### src/rtl/ins_queue_if.sv
// ins_queue_if: the fetch->queue->decode signals of the instruction queue.
//   in/in_valid/in_ready : producer side (fetch offers a word, queue accepts)
//   load/flush           : consumer controls (advance the head, discard all)
//   out/out_valid/count  : registered head word, its valid flag, occupancy
// The slave modport is the queue. The master modport is whoever drives
// fetch and decode.
interface ins_queue_if #(
  parameter int n     = 16,
  parameter int DEPTH = 4
);
  localparam int CW = $clog2(DEPTH + 1);

  logic [n-1:0]  in;
  logic          in_valid;
  logic          in_ready;
  logic          load;
  logic          flush;
  logic [n-1:0]  out;
  logic          out_valid;
  logic [CW-1:0] count;

  modport slave (
    input  in, in_valid, load, flush,
    output in_ready, out, out_valid, count
  );

  modport master (
    output in, in_valid, load, flush,
    input  in_ready, out, out_valid, count
  );
endinterface

### src/rtl/ins_queue.sv
// ins_queue: a DEPTH-entry instruction FIFO between fetch and decode.
// It replaces the single-entry, load-enabled instruction register.
//   clk   : rising-edge clock
//   rst_n : asynchronous active-low reset. Clears out, count and pointers.
//   q     : ins_queue_if.slave. Carries the fetch handshake, load (advance),
//           flush, the registered head word out/out_valid, and count.
// Every held word, the head included, sits in mem. The out register is a
// registered copy of the current head, so it holds steady while no pop occurs.
// It also keeps its last value after the queue drains or is flushed.
module ins_queue #(
  parameter int n     = 16,
  parameter int DEPTH = 4
) (
  input  logic        clk,
  input  logic        rst_n,
  ins_queue_if.slave  q
);
  localparam int CW = $clog2(DEPTH + 1);
  localparam int PW = $clog2(DEPTH);

  logic [n-1:0]  mem [DEPTH];
  logic [PW-1:0] rd_ptr, wr_ptr, rd_ptr_inc;
  logic [CW-1:0] count_r, count_next;
  logic [n-1:0]  out_r, out_next;
  logic          in_ready, push, pop;

  // in_ready looks only at the registered count and at flush. There is no
  // path from load, so a full queue refuses a word even in a cycle that pops.
  assign in_ready   = (count_r != CW'(DEPTH)) & ~q.flush;
  assign push       = q.in_valid & in_ready;
  assign pop        = q.load & (count_r != '0) & ~q.flush;
  assign rd_ptr_inc = rd_ptr + PW'(1);

  always_comb begin
    out_next = out_r;
    if (!q.flush) begin
      if (pop && (count_r > CW'(1)))
        out_next = mem[rd_ptr_inc];
      // An empty queue, or one whose single word is being popped, shows the
      // incoming word directly. This gives 1-cycle latency with no bubble.
      else if (push && ((count_r == '0) || pop))
        out_next = q.in;
    end
  end

  always_comb begin
    count_next = count_r;
    if (q.flush)
      count_next = '0;
    else if (push && !pop)
      count_next = count_r + CW'(1);
    else if (pop && !push)
      count_next = count_r - CW'(1);
  end

  always_ff @(posedge clk or negedge rst_n) begin
    if (!rst_n) begin
      rd_ptr  <= '0;
      wr_ptr  <= '0;
      count_r <= '0;
      out_r   <= '0;
    end else begin
      count_r <= count_next;
      out_r   <= out_next;
      if (q.flush) begin
        rd_ptr <= '0;
        wr_ptr <= '0;
      end else begin
        if (push) wr_ptr <= wr_ptr + PW'(1);
        if (pop)  rd_ptr <= rd_ptr_inc;
      end
    end
  end

  always_ff @(posedge clk) begin
    if (push) mem[wr_ptr] <= q.in;
  end

  assign q.in_ready  = in_ready;
  assign q.out       = out_r;
  assign q.out_valid = (count_r != '0);
  assign q.count     = count_r;
endmodule

### src/flat_wrapper.sv
// flat-port wrapper written by rule: the top's interface ports become plain ports
module ins_queue_flat 
#(
  parameter int n     = 16,
  parameter int DEPTH = 4
)
  (clk, rst_n, q_in, q_in_valid, q_load, q_flush, q_in_ready, q_out, q_out_valid, q_count);
  ins_queue_if #(.n(n), .DEPTH(DEPTH)) q_i ();
  input  logic clk;
  input  logic rst_n;
  input wire logic [$bits(q_i.in)-1:0] q_in;
  input wire logic [$bits(q_i.in_valid)-1:0] q_in_valid;
  input wire logic [$bits(q_i.load)-1:0] q_load;
  input wire logic [$bits(q_i.flush)-1:0] q_flush;
  output wire logic [$bits(q_i.in_ready)-1:0] q_in_ready;
  output wire logic [$bits(q_i.out)-1:0] q_out;
  output wire logic [$bits(q_i.out_valid)-1:0] q_out_valid;
  output wire logic [$bits(q_i.count)-1:0] q_count;
  assign q_i.in = q_in;
  assign q_i.in_valid = q_in_valid;
  assign q_i.load = q_load;
  assign q_i.flush = q_flush;
  assign q_in_ready = q_i.in_ready;
  assign q_out = q_i.out;
  assign q_out_valid = q_i.out_valid;
  assign q_count = q_i.count;
  ins_queue #(.n(n), .DEPTH(DEPTH)) u_core (.clk(clk), .rst_n(rst_n), .q(q_i));
endmodule
### config.mk
export PLATFORM = ihp-sg13g2
export DESIGN_NAME = ins_queue_flat
export DESIGN_NICKNAME = d
export VERILOG_FILES = /design/src/rtl/ins_queue_if.sv /design/src/rtl/ins_queue.sv /design/src/flat_wrapper.sv
export SDC_FILE = /design/constraint.sdc
export NUM_CORES = 1
export LEC_CHECK = 0
export BUFFER_PORTS_ARGS = -buffer_cell sg13g2_buf_2
export CORE_MARGIN = 20
export CORE_UTILIZATION = 55
export DETAILED_ROUTE_END_ITERATION = 10
export PLACE_DENSITY = 0.8
export RECOVER_POWER = 25
export SLEW_MARGIN = 0
export SYNTH_ARGS = -nofsm -noshare
export SYNTH_HDL_FRONTEND = slang
export SYNTH_SLANG_ARGS = --single-unit
### constraint.sdc
create_clock -name clk -period 2.26 [get_ports clk]
set_input_delay 0 -clock clk [delete_from_list [all_inputs] [get_ports clk]]
set_output_delay 0 -clock clk [all_outputs]
set_load 0.02 [all_outputs]
Word level (Yosys, flattened, before mapping)

Memory sizes are Yosys's and may differ from the RTL's.
Index checks and enable logic that the tools add are counted.

Flip-flop bits (word level): 23
Latch bits: 0
Bits in writable memories: 64
ROM bits: 0
Bits of input ports: 21
Memories: 1

Memories:

| name       | words | bits a word | read ports | clocked after memory_dff | write ports | RTL line        | RTL |
|---|---|---|---|---|---|---|---|
| u_core.mem | 4     | 16          | 1          | 0                        | 1           | ins_queue.sv:21 | `logic [n-1:0] mem [DEPTH];` |

Add/sub/neg operators: 4
Multipliers: 0
Div/mod/pow operators: 0
Order comparisons: 1
Eq/ne operators: 1
Shift operators: 0
Muxes and demuxes: 11
Bitwise gates (word level): 5
Reductions and logical operators: 14

Operators by type and width:

| cell                                               | number |
|---|---|
| two-way mux 16 bit                                 | 2 |
| two-way mux 3 bit                                  | 3 |
| two-way mux 2 bit                                  | 4 |
| nonzero test 2 bit                                 | 3 |
| nonzero test 3 bit                                 | 2 |
| adder 2 x 1 -> 2 bit, second input constant        | 2 |
| bitwise AND 1 bit                                  | 4 |
| logical AND 1 bit                                  | 4 |
| adder 3 x 1 -> 3 bit, second input constant        | 1 |
| > comparator 3 x 1 -> 1 bit, second input constant | 1 |
| logical NOT 3 bit                                  | 1 |
| inequality test 3 bit, second input constant       | 1 |
| subtractor 3 x 1 -> 3 bit, second input constant   | 1 |
| logical NOT 1 bit                                  | 2 |
| two-way mux 1 bit                                  | 2 |
| AND reduction 2 bit                                | 1 |
| logical OR 1 bit                                   | 1 |
| inverter 1 bit                                     | 1 |

Logic depth before layout (Yosys ltp)

Gate-level depths: netlist of run 1.

Depth after elaboration: 8
Gate-level depth with buffers: 8
Gate-level depth less buffers: 5

Worst setup path before layout of run 1

OpenSTA, ideal clock, no wires.

Path kind: flip-flop to flip-flop
Start point: reg u_core.count_r[2], in the netlist u_core.q.count[2]
End point: reg u_core.out_r[0], in the netlist u_core.q.out[0]
Setup time: 0.122 ns
Arrival: 1.207 ns
Data required time: 2.138 ns
Path slack: 0.931 ns
Stages on the path, launching flop included: 7
Buffers on the path: 2
Clock period less this slack: 1.329 ns
Cells stage by stage: dfrbpq_1 -> buf_8 -> or3_1 -> nor2b_1 -> nor3_2 -> buf_8 -> mux2_1

Word-level cells in the longest chain between the ends: 7
Elaborated cells between the ends (all ways): 14
Classes of those cells: order compare (1); eq/ne (1); mux (1); bitwise (4); reduce/logical (7)

Ends and longest elaborated chain:

| item                             | RTL line           | RTL |
|---|---|---|
| start, declared                  | ins_queue.sv:23    | `logic [CW-1:0] count_r, count_next;` |
| start signal, assigned           | ins_queue.sv:63    | `count_r <= count_next;` |
| nonzero test 3 bit *             | n/a                |  |
| net q_out_valid                  | flat_wrapper.sv:17 | `output wire logic [$bits(q_i.out_valid)-1:0] q_out_valid;` |
| bitwise AND 1 bit * (2 in a row) | ins_queue.sv:31    | `assign pop = q.load & (count_r != '0) & ~q.flush;` |
| logical OR 1 bit                 | ins_queue.sv:41    | `else if (push && ((count_r == '0) \|\| pop))` |
| logical AND 1 bit                | ins_queue.sv:41    |  |
| nonzero test 2 bit (no line)     | n/a                |  |
| AND reduction 2 bit (no line)    | n/a                |  |
| end signal, assigned             | ins_queue.sv:64    | `out_r <= out_next;` |
| end, declared                    | ins_queue.sv:24    | `logic [n-1:0] out_r, out_next;` |

Mark *: on every way through the listed nets, which the timed path passes. The rest lies on a longest branch.
A chain may end at the register's enable or synchronous reset.

Worst setup path in the final report of run 1

Start point: reg u_core.count_r[1], in the netlist u_core.q.count[1]
End point: mem u_core.mem[0][13]

Word-level cells in the longest chain between the ends: 5

Ends and longest elaborated chain:

| item                                    | RTL line        | RTL |
|---|---|---|
| inequality test 3 bit                   | ins_queue.sv:29 | `assign in_ready = (count_r != CW'(DEPTH)) & ~q.flush;` |
| bitwise AND 1 bit                       | ins_queue.sv:29 |  |
| bitwise AND 1 bit                       | ins_queue.sv:30 | `assign push = q.in_valid & in_ready;` |
| two-way mux 1 bit                       | ins_queue.sv:76 | `if (push) mem[wr_ptr] <= q.in;` |
| two-way mux 1 bit (not written as such) | ins_queue.sv:76 |  |
| end, declared                           | ins_queue.sv:21 |  |

No other way between the ends.

==> reports/summary.txt, run 1 <==
RR Endpoint: u_core.mem[0][13]
crit start category: register
hold violation total from the final report: 0
Syn. warnings: 1
fill count: 543
initial antenna violation count: 0
drt first pass iters: 4
diodes inserted: 0
GRT Util Overall: 0.0675
Reg area: 4260 µm²
Final Setup Violations: 0
CTS tree: done
Final Cycle Share: 0.646
RSZ-0062 raised after global routing: false
actual slew at the worst max-slew pin: 418 ps
Post-DP HPWL: 8.69 mm
# port buffers: 41
die area: 24300 µm²
Static Leak: 297 nW
DR DRC count: 0
status: finished with violations
Hold Path Stages: 3
fin. max-slew vios: 0
CP delay by family, top: simple AND/OR/NAND/NOR gates
Layout Skew: 3.72 ps
worst path buffer plus inverter count: 2
WP data required: 2470 ps
layout cell share with drive strength beyond 1: 0.115
WL per Instance: 27.2 µm
clock slew at reported path FFs: 30 ps
die width: 156 µm
CTS buffer count: 17
root buffer cell: buf_4
final hold slack: 263 ps
first-pass GRT wire length: 18.1 mm
Avg Cell Area, Syn: 27.4 µm²
hold_sp: q_in[11]
H-tree levels: 4
CP Cell Sequence: nor2_2 -> a21o_2 -> inv_1 -> nand4_1 -> buf_1 -> mux2_1
Max IR drop VDD: 5150 µV
total power: 4.01 mW
Post-CTS Setup Inserts: 0
worst r2r path cells: 6
Worst setup EP type: register
via count: 2485
DRT iter0 DRCs: 129
PD cells: 451 nW/µm²
Placer Congestion: 0.480
CP Class: reg2reg
largest net degree at the start of global routing: 17
utilization after layout: 0.705
core footprint: 12600 µm²
# clock sinks: 87
Rel. slew slack: 0.833
Max Freq: 685 MHz
post_cts resized: 0
Routed WL: 11.6 mm
#FFs+latches synth: 87
Arrival @ worst endpoint: 1670 ps
max_cap viols: 0
Starting Density: 0.584
Area Growth Syn to Fin: 20.8%
reg-to-reg slack, setup: 800 ps
Die H: 156 µm
vias per inst: 5.82
largest stage delay on the critical path: 390 ps
Cell Rows: 29
Worst Hold Class: in2reg
min Tclk post-route: 1460 ps
CTS Buffer Depth: 2
hold bufs inserted after CTS: 20
multi-input logic area: 2850 µm²
Skew-Pair Late Insertion Delay: 330 ps
max-fanout violation count: 1
CP Max Fanout: 6
vias in the first global route: 2693
sequential fraction of the synthesis area: 0.578
grt ovf: 0
post-route ant nets: 0
WHS Endpoint: u_core.mem[1][11]
failing checks: max-fanout violations
NumNets Final: 441
Netlist cell types: 29
tap cells: 0
I/O pin cnt: 42
Critical R2R Launch: u_core.q.count[1]
Crit-path slowest cell: nand4_1
Synth Instances: 269
Synth Cell Area: 7370 µm²
Setup TNS Final: 0 ps
==> through the flow <==
stage	instances	setup slack, ps	cell area, µm²
floorplan	332	931	7830
global placement	381	859	8160
detailed placement	381	803	8160
CTS	427	777	8930
global route	427	686	8900
finish	427	800	8900
==> worst register-to-register path: stages (launching register included) <==
cell and delay [ps]:
dfrbpq_1 230, nor2_2 50, a21o_2 170, inv_1 90
nand4_1 390, buf_1 240, mux2_1 170
==> cell families (layout without fill, tap and decap cells) <==
| group | count (synthesis) | in the layout | synth area share |
|---|---|---|---|
| AOI/OAI and AO/OA | 11 | 11 | 0.0150 |
| xor gates and xnor gates | 3 | 3 | 0.00591 |
| buffers and inverters | 22 | 117 | 0.0342 |
| DFF | 87 | 87 | 0.578 |
| muxes | 113 | 113 | 0.322 |
| other | 1 | 64 | 0.000985 |
| and+or+nand+nor | 32 | 32 | 0.0441 |
==> flip-flops by register name, indices dropped and copies added, names as in the netlist <==
signal	cells
u_core.q.out	16
u_core.wr_ptr	2
u_core.q.count	3
u_core.rd_ptr	2
u_core.mem	64
==> where the power goes <==
group,switching (mW),internal [mW],total [mW]
clock network,0.380,0.545,0.925
logic,0.180,0.299,0.480
registers,0.116,2.49,2.61
==> worst max path at each step <==
stage / startpoint / to / slack (ps) / cells past startpoint
2_1_floorplan: u_core.q.count[2] / u_core.q.out[0] / 930 / 6
3_3_place_gp: u_core.q.count[1] / u_core.mem[0][13] / 860 / 6
3_5_place_dp: u_core.q.count[0] / u_core.mem[0][13] / 800 / 6
4_1_cts: u_core.q.count[1] / u_core.mem[0][13] / 780 / 6
5_1_grt: u_core.q.count[1] / u_core.mem[0][13] / 690 / 6
6_report: u_core.q.count[1] / u_core.mem[0][13] / 800 / 6
==> cells in the mapped netlist <==
library cell / number / area [µm²]
a21o_2: 1 / 14.5
a21oi_1: 7 / 63.5
a221oi_1: 1 / 14.5
and2_1: 1 / 9.07
buf_1: 4 / 29.0
buf_2: 7 / 63.5
buf_4: 3 / 43.5
buf_8: 4 / 94.3
dfrbpq_1: 87 / 4260
inv_1: 4 / 21.8
mux2_1: 97 / 1760
mux4_1: 16 / 610
nand2_1: 3 / 21.8
nand2b_1: 2 / 18.1
nand3_1: 2 / 18.1
nand3b_1: 2 / 25.4
nand4_1: 3 / 32.7
nor2_1: 5 / 36.3
nor2_2: 1 / 10.9
nor2b_1: 5 / 45.4
nor3_1: 2 / 18.1
nor3_2: 2 / 32.7
nor4_2: 1 / 21.8
o21ai_1: 2 / 18.1
or2_1: 1 / 9.07
or3_1: 2 / 25.4
tiehi: 1 / 7.26
xnor2_1: 1 / 14.5
xor2_1: 2 / 29.0
==> area by class of cell <==
cell class | count | share of cell area
clock buffers | 17 | 0.0440
clock inverters | 9 | 0.00550
inverters | 4 | 0.00245
multi-input cells | 159 | 0.320
flip-flops and latches | 87 | 0.479
tie cells | 64 | 0.0522
repair buffers | 87 | 0.0968
==> layout by cell type, fill, tap and decap left out, types with 3 or more instances in the layout <==
master and instances:
nand2_1 3, tiehi 64, nor2b_1 5, inv_1 13, buf_8 16, mux2_1 97
nand4_1 3, buf_1 40, mux4_1 16, buf_2 27, a21oi_1 7, dlygate4sd3_1 20
dfrbpq_1 87, nor2_1 5
==> metal layers <==
metal	global-route usage	share of wire	wire (µm)
Metal2	0.166	0.54	6220
Metal3	0.110	0.45	5260
Metal4	0	0.011	123
Metal5	0	0	0
No activity file was read; power rests on OpenSTA's default activity.
==> run 2: changes to the inputs <==
ABC_AREA = 1   (was default)
CORE_UTILIZATION = 53   (was 55)
clock period = 1.2 ns   (was 2.26 ns; I/O delays follow)
==> run 2 against run 1 <==
Effect of this change:
- the flow still finishes with violations (max-fanout violations)
- global-route usage grew 0.68 points
- count of clock-buffer cells in the layout stayed put
- routed wire length grew 17%
- maximum frequency is 29% higher
- critical path depth up 2
- non-clock buffer count is 33 higher
- design area increased by 4.8%
- utilization decreased by 1.1 points
- die area is 4.0% higher
- total power is 150% higher
- worst setup slack got worse by 740 ps
- sequential power up 120%
- largest cell class unchanged
==> reports/summary.txt, run 2 <==
Final Setup Violations: 0
RR Endpoint: u_core.mem[0][9]
top-area cell type share of the netlist area: 0.569
Critical R2R Launch: u_core.q.count[1]
largest stage delay on the critical path: 190 ps
Max Freq: 881 MHz
Biggest register: u_core.mem
grt ovf: 0
actual slew at the worst max-slew pin: 216 ps
most common cell after layout, fill and taps aside: nand2_1
WL per Instance: 21.0 µm
H-tree levels: 4
CP Max Fanout: 8
crit start category: register
Area Growth Syn to Fin: 24.7%
Routed WL: 13.5 mm
post-route ant nets: 0
core footprint: 13400 µm²
CP Class: reg2reg
Arrival @ worst endpoint: 1340 ps
Post-DP HPWL: 10.0 mm
Synth Instances: 459
I/O pin cnt: 42
Final Cycle Share: 0.946
WHS Endpoint: u_core.q.count[2]
dpl ws: -0.156 ps
NumNets Final: 659
CP delay by family, top: simple AND/OR/NAND/NOR gates
hold violation total from the final report: 0
Hold Path Stages: 5
fin. max-slew vios: 0
Layout Skew: 3.13 ps
drt first pass iters: 4
Crit-path slowest cell: dfrbpq_1
worst r2r path cells: 8
# clock sinks: 87
Synth Cell Area: 7480 µm²
failing checks: max-fanout violations
Cell Rows: 30
DR DRC count: 0
diodes inserted: 0
Post-synth top cells: nand2_1, dfrbpq_1, o21ai_1, inv_1, nor2_2
Skew-Pair Late Insertion Delay: 330 ps
reg-to-reg slack, setup: 60 ps
max_cap viols: 0
# port buffers: 41
layout cell share with drive strength beyond 1: 0.188
setup ws final: 64.3 ps
max FFs per register: 64
Top FF cell, synth: dfrbpq_1
most frequent cells in the layout: nand2_1, o21ai_1, dfrbpq_1
clock slew at reported path FFs: 40 ps
vias per inst: 5.41
Static Leak: 313 nW
GRT Util Overall: 0.0743
PD cells: 1070 nW/µm²
#FFs+latches synth: 87
status: finished with violations
Synth area leader: dfrbpq_1
CP Cell Sequence: nor2_2 -> nand2_1 -> nand3_1 -> buf_2 -> nor2_2 -> nand2_2 -> buf_1 -> o21ai_1
Worst setup EP type: register
max-fanout violation count: 1
Rel. slew slack: 0.914
Netlist cell types: 21
total power: 9.98 mW
multi-input logic area: 2780 µm²
Syn. warnings: 1
CTS tree: done
Reg area: 4260 µm²
root buffer cell: buf_4
tap cells: 0
most numerous cell in the Yosys netlist: nand2_1
die width: 159 µm
fill count: 657
vias in the first global route: 3619
CTS buffer count: 17
Starting Density: 0.557
Worst Hold Class: in2reg
first-pass GRT wire length: 21.7 mm
via count: 3491
worst path buffer plus inverter count: 2
WP data required: 1400 ps
critical path's most frequent cell: nor2_2
initial antenna violation count: 0
Placer Congestion: 0.520
DRT iter0 DRCs: 157
Avg Cell Area, Syn: 16.3 µm²
main area contributors after synthesis: dfrbpq_1, nand2_1, o21ai_1, a21oi_2, nor2_2
Max IR drop VDD: 16500 µV
CTS Buffer Depth: 2
largest net degree at the start of global routing: 17
sequential fraction of the synthesis area: 0.569
die area: 25200 µm²
Die H: 159 µm
min Tclk post-route: 1140 ps
hold_sp: q_flush
==> run 2: cell count changes after synthesis, moves of 4 or more <==
cell,delta
mux2_1,-97
inv_1,+20
nand4_1,+13
mux4_1,-16
a21oi_2,+16
nand2_2,+7
o21ai_1,+84
nor2_2,+20
nor2b_1,-4
nand2_1,+155
buf_2,+7
==> run 2: timing repair <==
| action | in CTS | in global routing |
|---|---|---|
| hold buffers | 20 | 0 |
| pin swaps | 0 | 4 |
| gates resized for setup | 1 | 9 |
| endpoints found under the setup margin | 1 | 48 |
| setup buffers | 0 | 13 |
| endpoints found under the hold margin | 79 | 0 |
==> run 2: per-layer routing <==
layer   track usage  wire length (µm)  up-vias
Metal1            -                 -     1877
Metal2        0.180              6950     1561
Metal3        0.124              6230       53
Metal4            0               362        0
Metal5            0                 0        -
==> run 2: where the power goes <==
group | switching [mW] | total (mW) | internal, mW
Clock | 0.744 | 1.77 | 1.03
Sequential | 0.397 | 5.87 | 5.48
Combinational | 1.41 | 2.33 | 0.919
Total | 2.55 | 9.98 | 7.42
==> run 2: cell families (layout without fill, tap and decap cells) <==
logic type	Yosys count	count (layout)	share of synthesized area
buffers and inverters	51	174	0.0582
XOR/XNOR	1	1	0.00194
AND/OR/NAND/NOR	212	212	0.228
other	1	64	0.000970
flip-flops	87	87	0.569
AO/OA/AOI/OAI	107	107	0.142
==> run 2: area by class of cell <==
cell class,count,area share
Sequential cell,87,0.457
Multi-Input combinational cell,320,0.298
Timing Repair Buffer,120,0.130
Tie cell,64,0.0498
Clock buffer,17,0.0420
Inverter,28,0.0177
Clock inverter,9,0.00525
==> run 2: worst min-delay path, cell delays in order <==
cell and delay [ps]:
dlygate4sd3_1 350, buf_2 100, inv_4 40, nand2_1 40, nor2b_1 30
==> run 2: metrics by stage <==
stage	instance area [µm²]	hold WS [ps]	instances	setup TNS (ps)	utilization
after floorplan	7940	61.8	522	0	-
after global placement	8430	215	586	0	0.627
after detailed placement	8430	221	586	-0.156	0.627
after CTS	9200	235	632	0	0.684
after global routing	9330	243	645	-78.1	0.694
final	9330	250	645	0	0.694
==> run 2: how the worst max path moves through the flow <==
stage | from | to | slack, ps | cells after the start
after floorplan | u_core.q.count[0] | u_core.q.out[10] | 90 | 10
after global placement | u_core.q.count[2] | u_core.q.out[7] | 60 | 11
after detailed placement | u_core.q.count[2] | u_core.q.out[7] | -0.2 | 11
after CTS | u_core.q.count[2] | u_core.q.out[7] | 10 | 11
after global routing | u_core.q.count[1] | u_core.mem[1][11] | -20 | 10
final | u_core.q.count[1] | u_core.mem[0][9] | 60 | 8
==> run 3: changes to the inputs <==
--- a/config.mk
+++ b/config.mk
@@ -12,3 +12,3 @@
 export DETAILED_ROUTE_END_ITERATION = 10
-export PLACE_DENSITY = 0.8
+export PLACE_DENSITY = 0.88
 export RECOVER_POWER = 25
--- a/constraint.sdc
+++ b/constraint.sdc
@@ -3,2 +3,2 @@
 set_output_delay 0 -clock clk [all_outputs]
-set_load 0.02 [all_outputs]
+set_load 0.1 [all_outputs]
==> run 3 against run 2 <==
Effect of this change:
- the flow still finishes with violations (max-fanout violations)
- global-route usage is essentially flat
- maximum frequency shrank 1.2%
- worst setup slack lost 14 ps
- clock skew grew 1.9 ps
- critical path type unchanged
- critical endpoint is now u_core.q.out[8]
==> reports/summary.txt, run 3 (synthesis gave the netlist of run 2 again) <==
actual slew at the worst max-slew pin: 433 ps
dpl ws: -6.60 ps
root buffer cell: buf_4
Cell Rows: 30
Biggest register: u_core.mem
Skew-Pair Late Insertion Delay: 340 ps
H-tree levels: 4
Setup TNS Final: 0 ps
gr busiest metal: Metal2
Rel. slew slack: 0.827
Static Leak: 321 nW
Arrival @ worst endpoint: 1360 ps
die width: 159 µm
DR DRC count: 0
# clock sinks: 87
Die H: 159 µm
RSZ-0062 raised after global routing: true
I/O pin cnt: 42
via count: 3692
post-route ant nets: 0
Max Freq: 870 MHz
Worst setup EP type: register
Metal4 Usage GRT: 0
NumNets Final: 656
max FFs per register: 64
Layout Skew: 5.00 ps
Worst Hold Class: in2reg
grt Metal3 use: 0.120
max_cap viols: 0
Post-DP HPWL: 10.4 mm
core footprint: 13400 µm²
tap cells: 0
Max IR drop VDD: 17100 µV
vias per inst: 5.70
fill count: 599
CP Class: reg2reg
Critical Path Start: u_core.q.count[1]
setup ws final: 50.4 ps
WP data required: 1410 ps
Critical R2R Launch: u_core.q.count[1]
grt ovf: 0
die area: 25200 µm²
initial antenna violation count: 0
CTS Buffer Depth: 2
vias in the first global route: 3577
drt first pass iters: 5
Final Setup Violations: 0
Crit-path slowest cell: dfrbpq_2
multi-input logic area: 2790 µm²
crit start category: register
CTS tree: done
CTS buffer count: 17
first-pass GRT wire length: 21.9 mm
GRT Util Overall: 0.0746
Starting Density: 0.557
largest net degree at the start of global routing: 17
most common cell after layout, fill and taps aside: nand2_1
Area Growth Syn to Fin: 25.6%
total power: 11.1 mW
CP Max Fanout: 5
# port buffers: 41
hold_sp: q_flush
WL per Instance: 22.2 µm
layout cell share with drive strength beyond 1: 0.204
Placer Congestion: 0.538
max-fanout violation count: 1
Final Cycle Share: 0.958
min Tclk post-route: 1150 ps
failing checks: max-fanout violations
critical path's most frequent cell: nand2_2
status: finished with violations
diodes inserted: 0
DRT iter0 DRCs: 225
utilization after layout: 0.699
fin. max-slew vios: 0
Metal2 Use GR: 0.186
clock slew at reported path FFs: 30 ps
hold violation total from the final report: 0
Reg area: 4270 µm²
PD cells: 1180 nW/µm²
largest stage delay on the critical path: 200 ps
CP Cell Sequence: nor2_2 -> nand2_2 -> nand2_2 -> inv_2 -> nand2_2 -> nor2_2 -> buf_8 -> buf_2 -> nor2_1 -> a21oi_2 -> o21ai_1
most frequent cells in the layout: nand2_1, o21ai_1, dfrbpq_1
Routed WL: 14.4 mm
run 3: cell types whose count changed in the layout (fill, tap and decap cells not counted), sizes merged:
cell / previous run / this run
buf: 117 / 120
run 3: metal layers:
metal / wire length [µm] / vias up / part of all wire
Metal5: 24 / - / 0.0017
Metal2: 7420 / 1696 / 0.52
Metal3: 6230 / 121 / 0.43
Metal1: - / 1871 / -
Metal4: 710 / 4 / 0.049
run 3: layout make-up:
type / instances / area share
tie cells: 64 / 0.0494
clock inverters: 9 / 0.00521
inverters: 28 / 0.0174
flip-flops and latches: 87 / 0.454
multi-input cells: 320 / 0.296
clock buffers: 23 / 0.0463
repair buffers: 117 / 0.131
run 3: report_power, final:
group / switching, mW / internal [mW]
Sequential: 0.412 / 5.48
Combinational: 2.38 / 0.981
Clock: 0.771 / 1.08
run 3: final timing paths:
path                                endpoint  slack [ps]  cells past startpoint
min in group asynchronous  u_core.q.count[0]         320                      2
setup / recovery             u_core.q.out[8]          50                     11
hold / removal             u_core.q.count[2]         260                      5
max in group asynchronous    u_core.q.out[7]         600                      3
hold reg to reg              u_core.q.out[0]         290                      2
setup reg to reg             u_core.q.out[8]          50                     11
run 3: stage by stage:
step	hold WS, ps	instance area [µm²]	std cells
global route	246	9400	648
floorplan	97.0	7960	522
detailed placement	228	8430	582
CTS	231	9250	634
global placement	225	8430	582
finish	259	9400	648
run 3: timing repair:
action,CTS,global route
setup buffers,0,14
pin swaps,0,5
hold buffers,20,0
gates resized for setup,2,15
setup endpoints to repair,3,68
hold endpoints to repair,77,0
run 3: critical path: cells and delay by family (launching register included):
kind | cells | cell delay [ps]
AO/OA/AOI/OAI | 2 | 130
buffers and inverters | 3 | 220
flip-flops | 1 | 200
AND/OR/NAND/NOR | 6 | 480
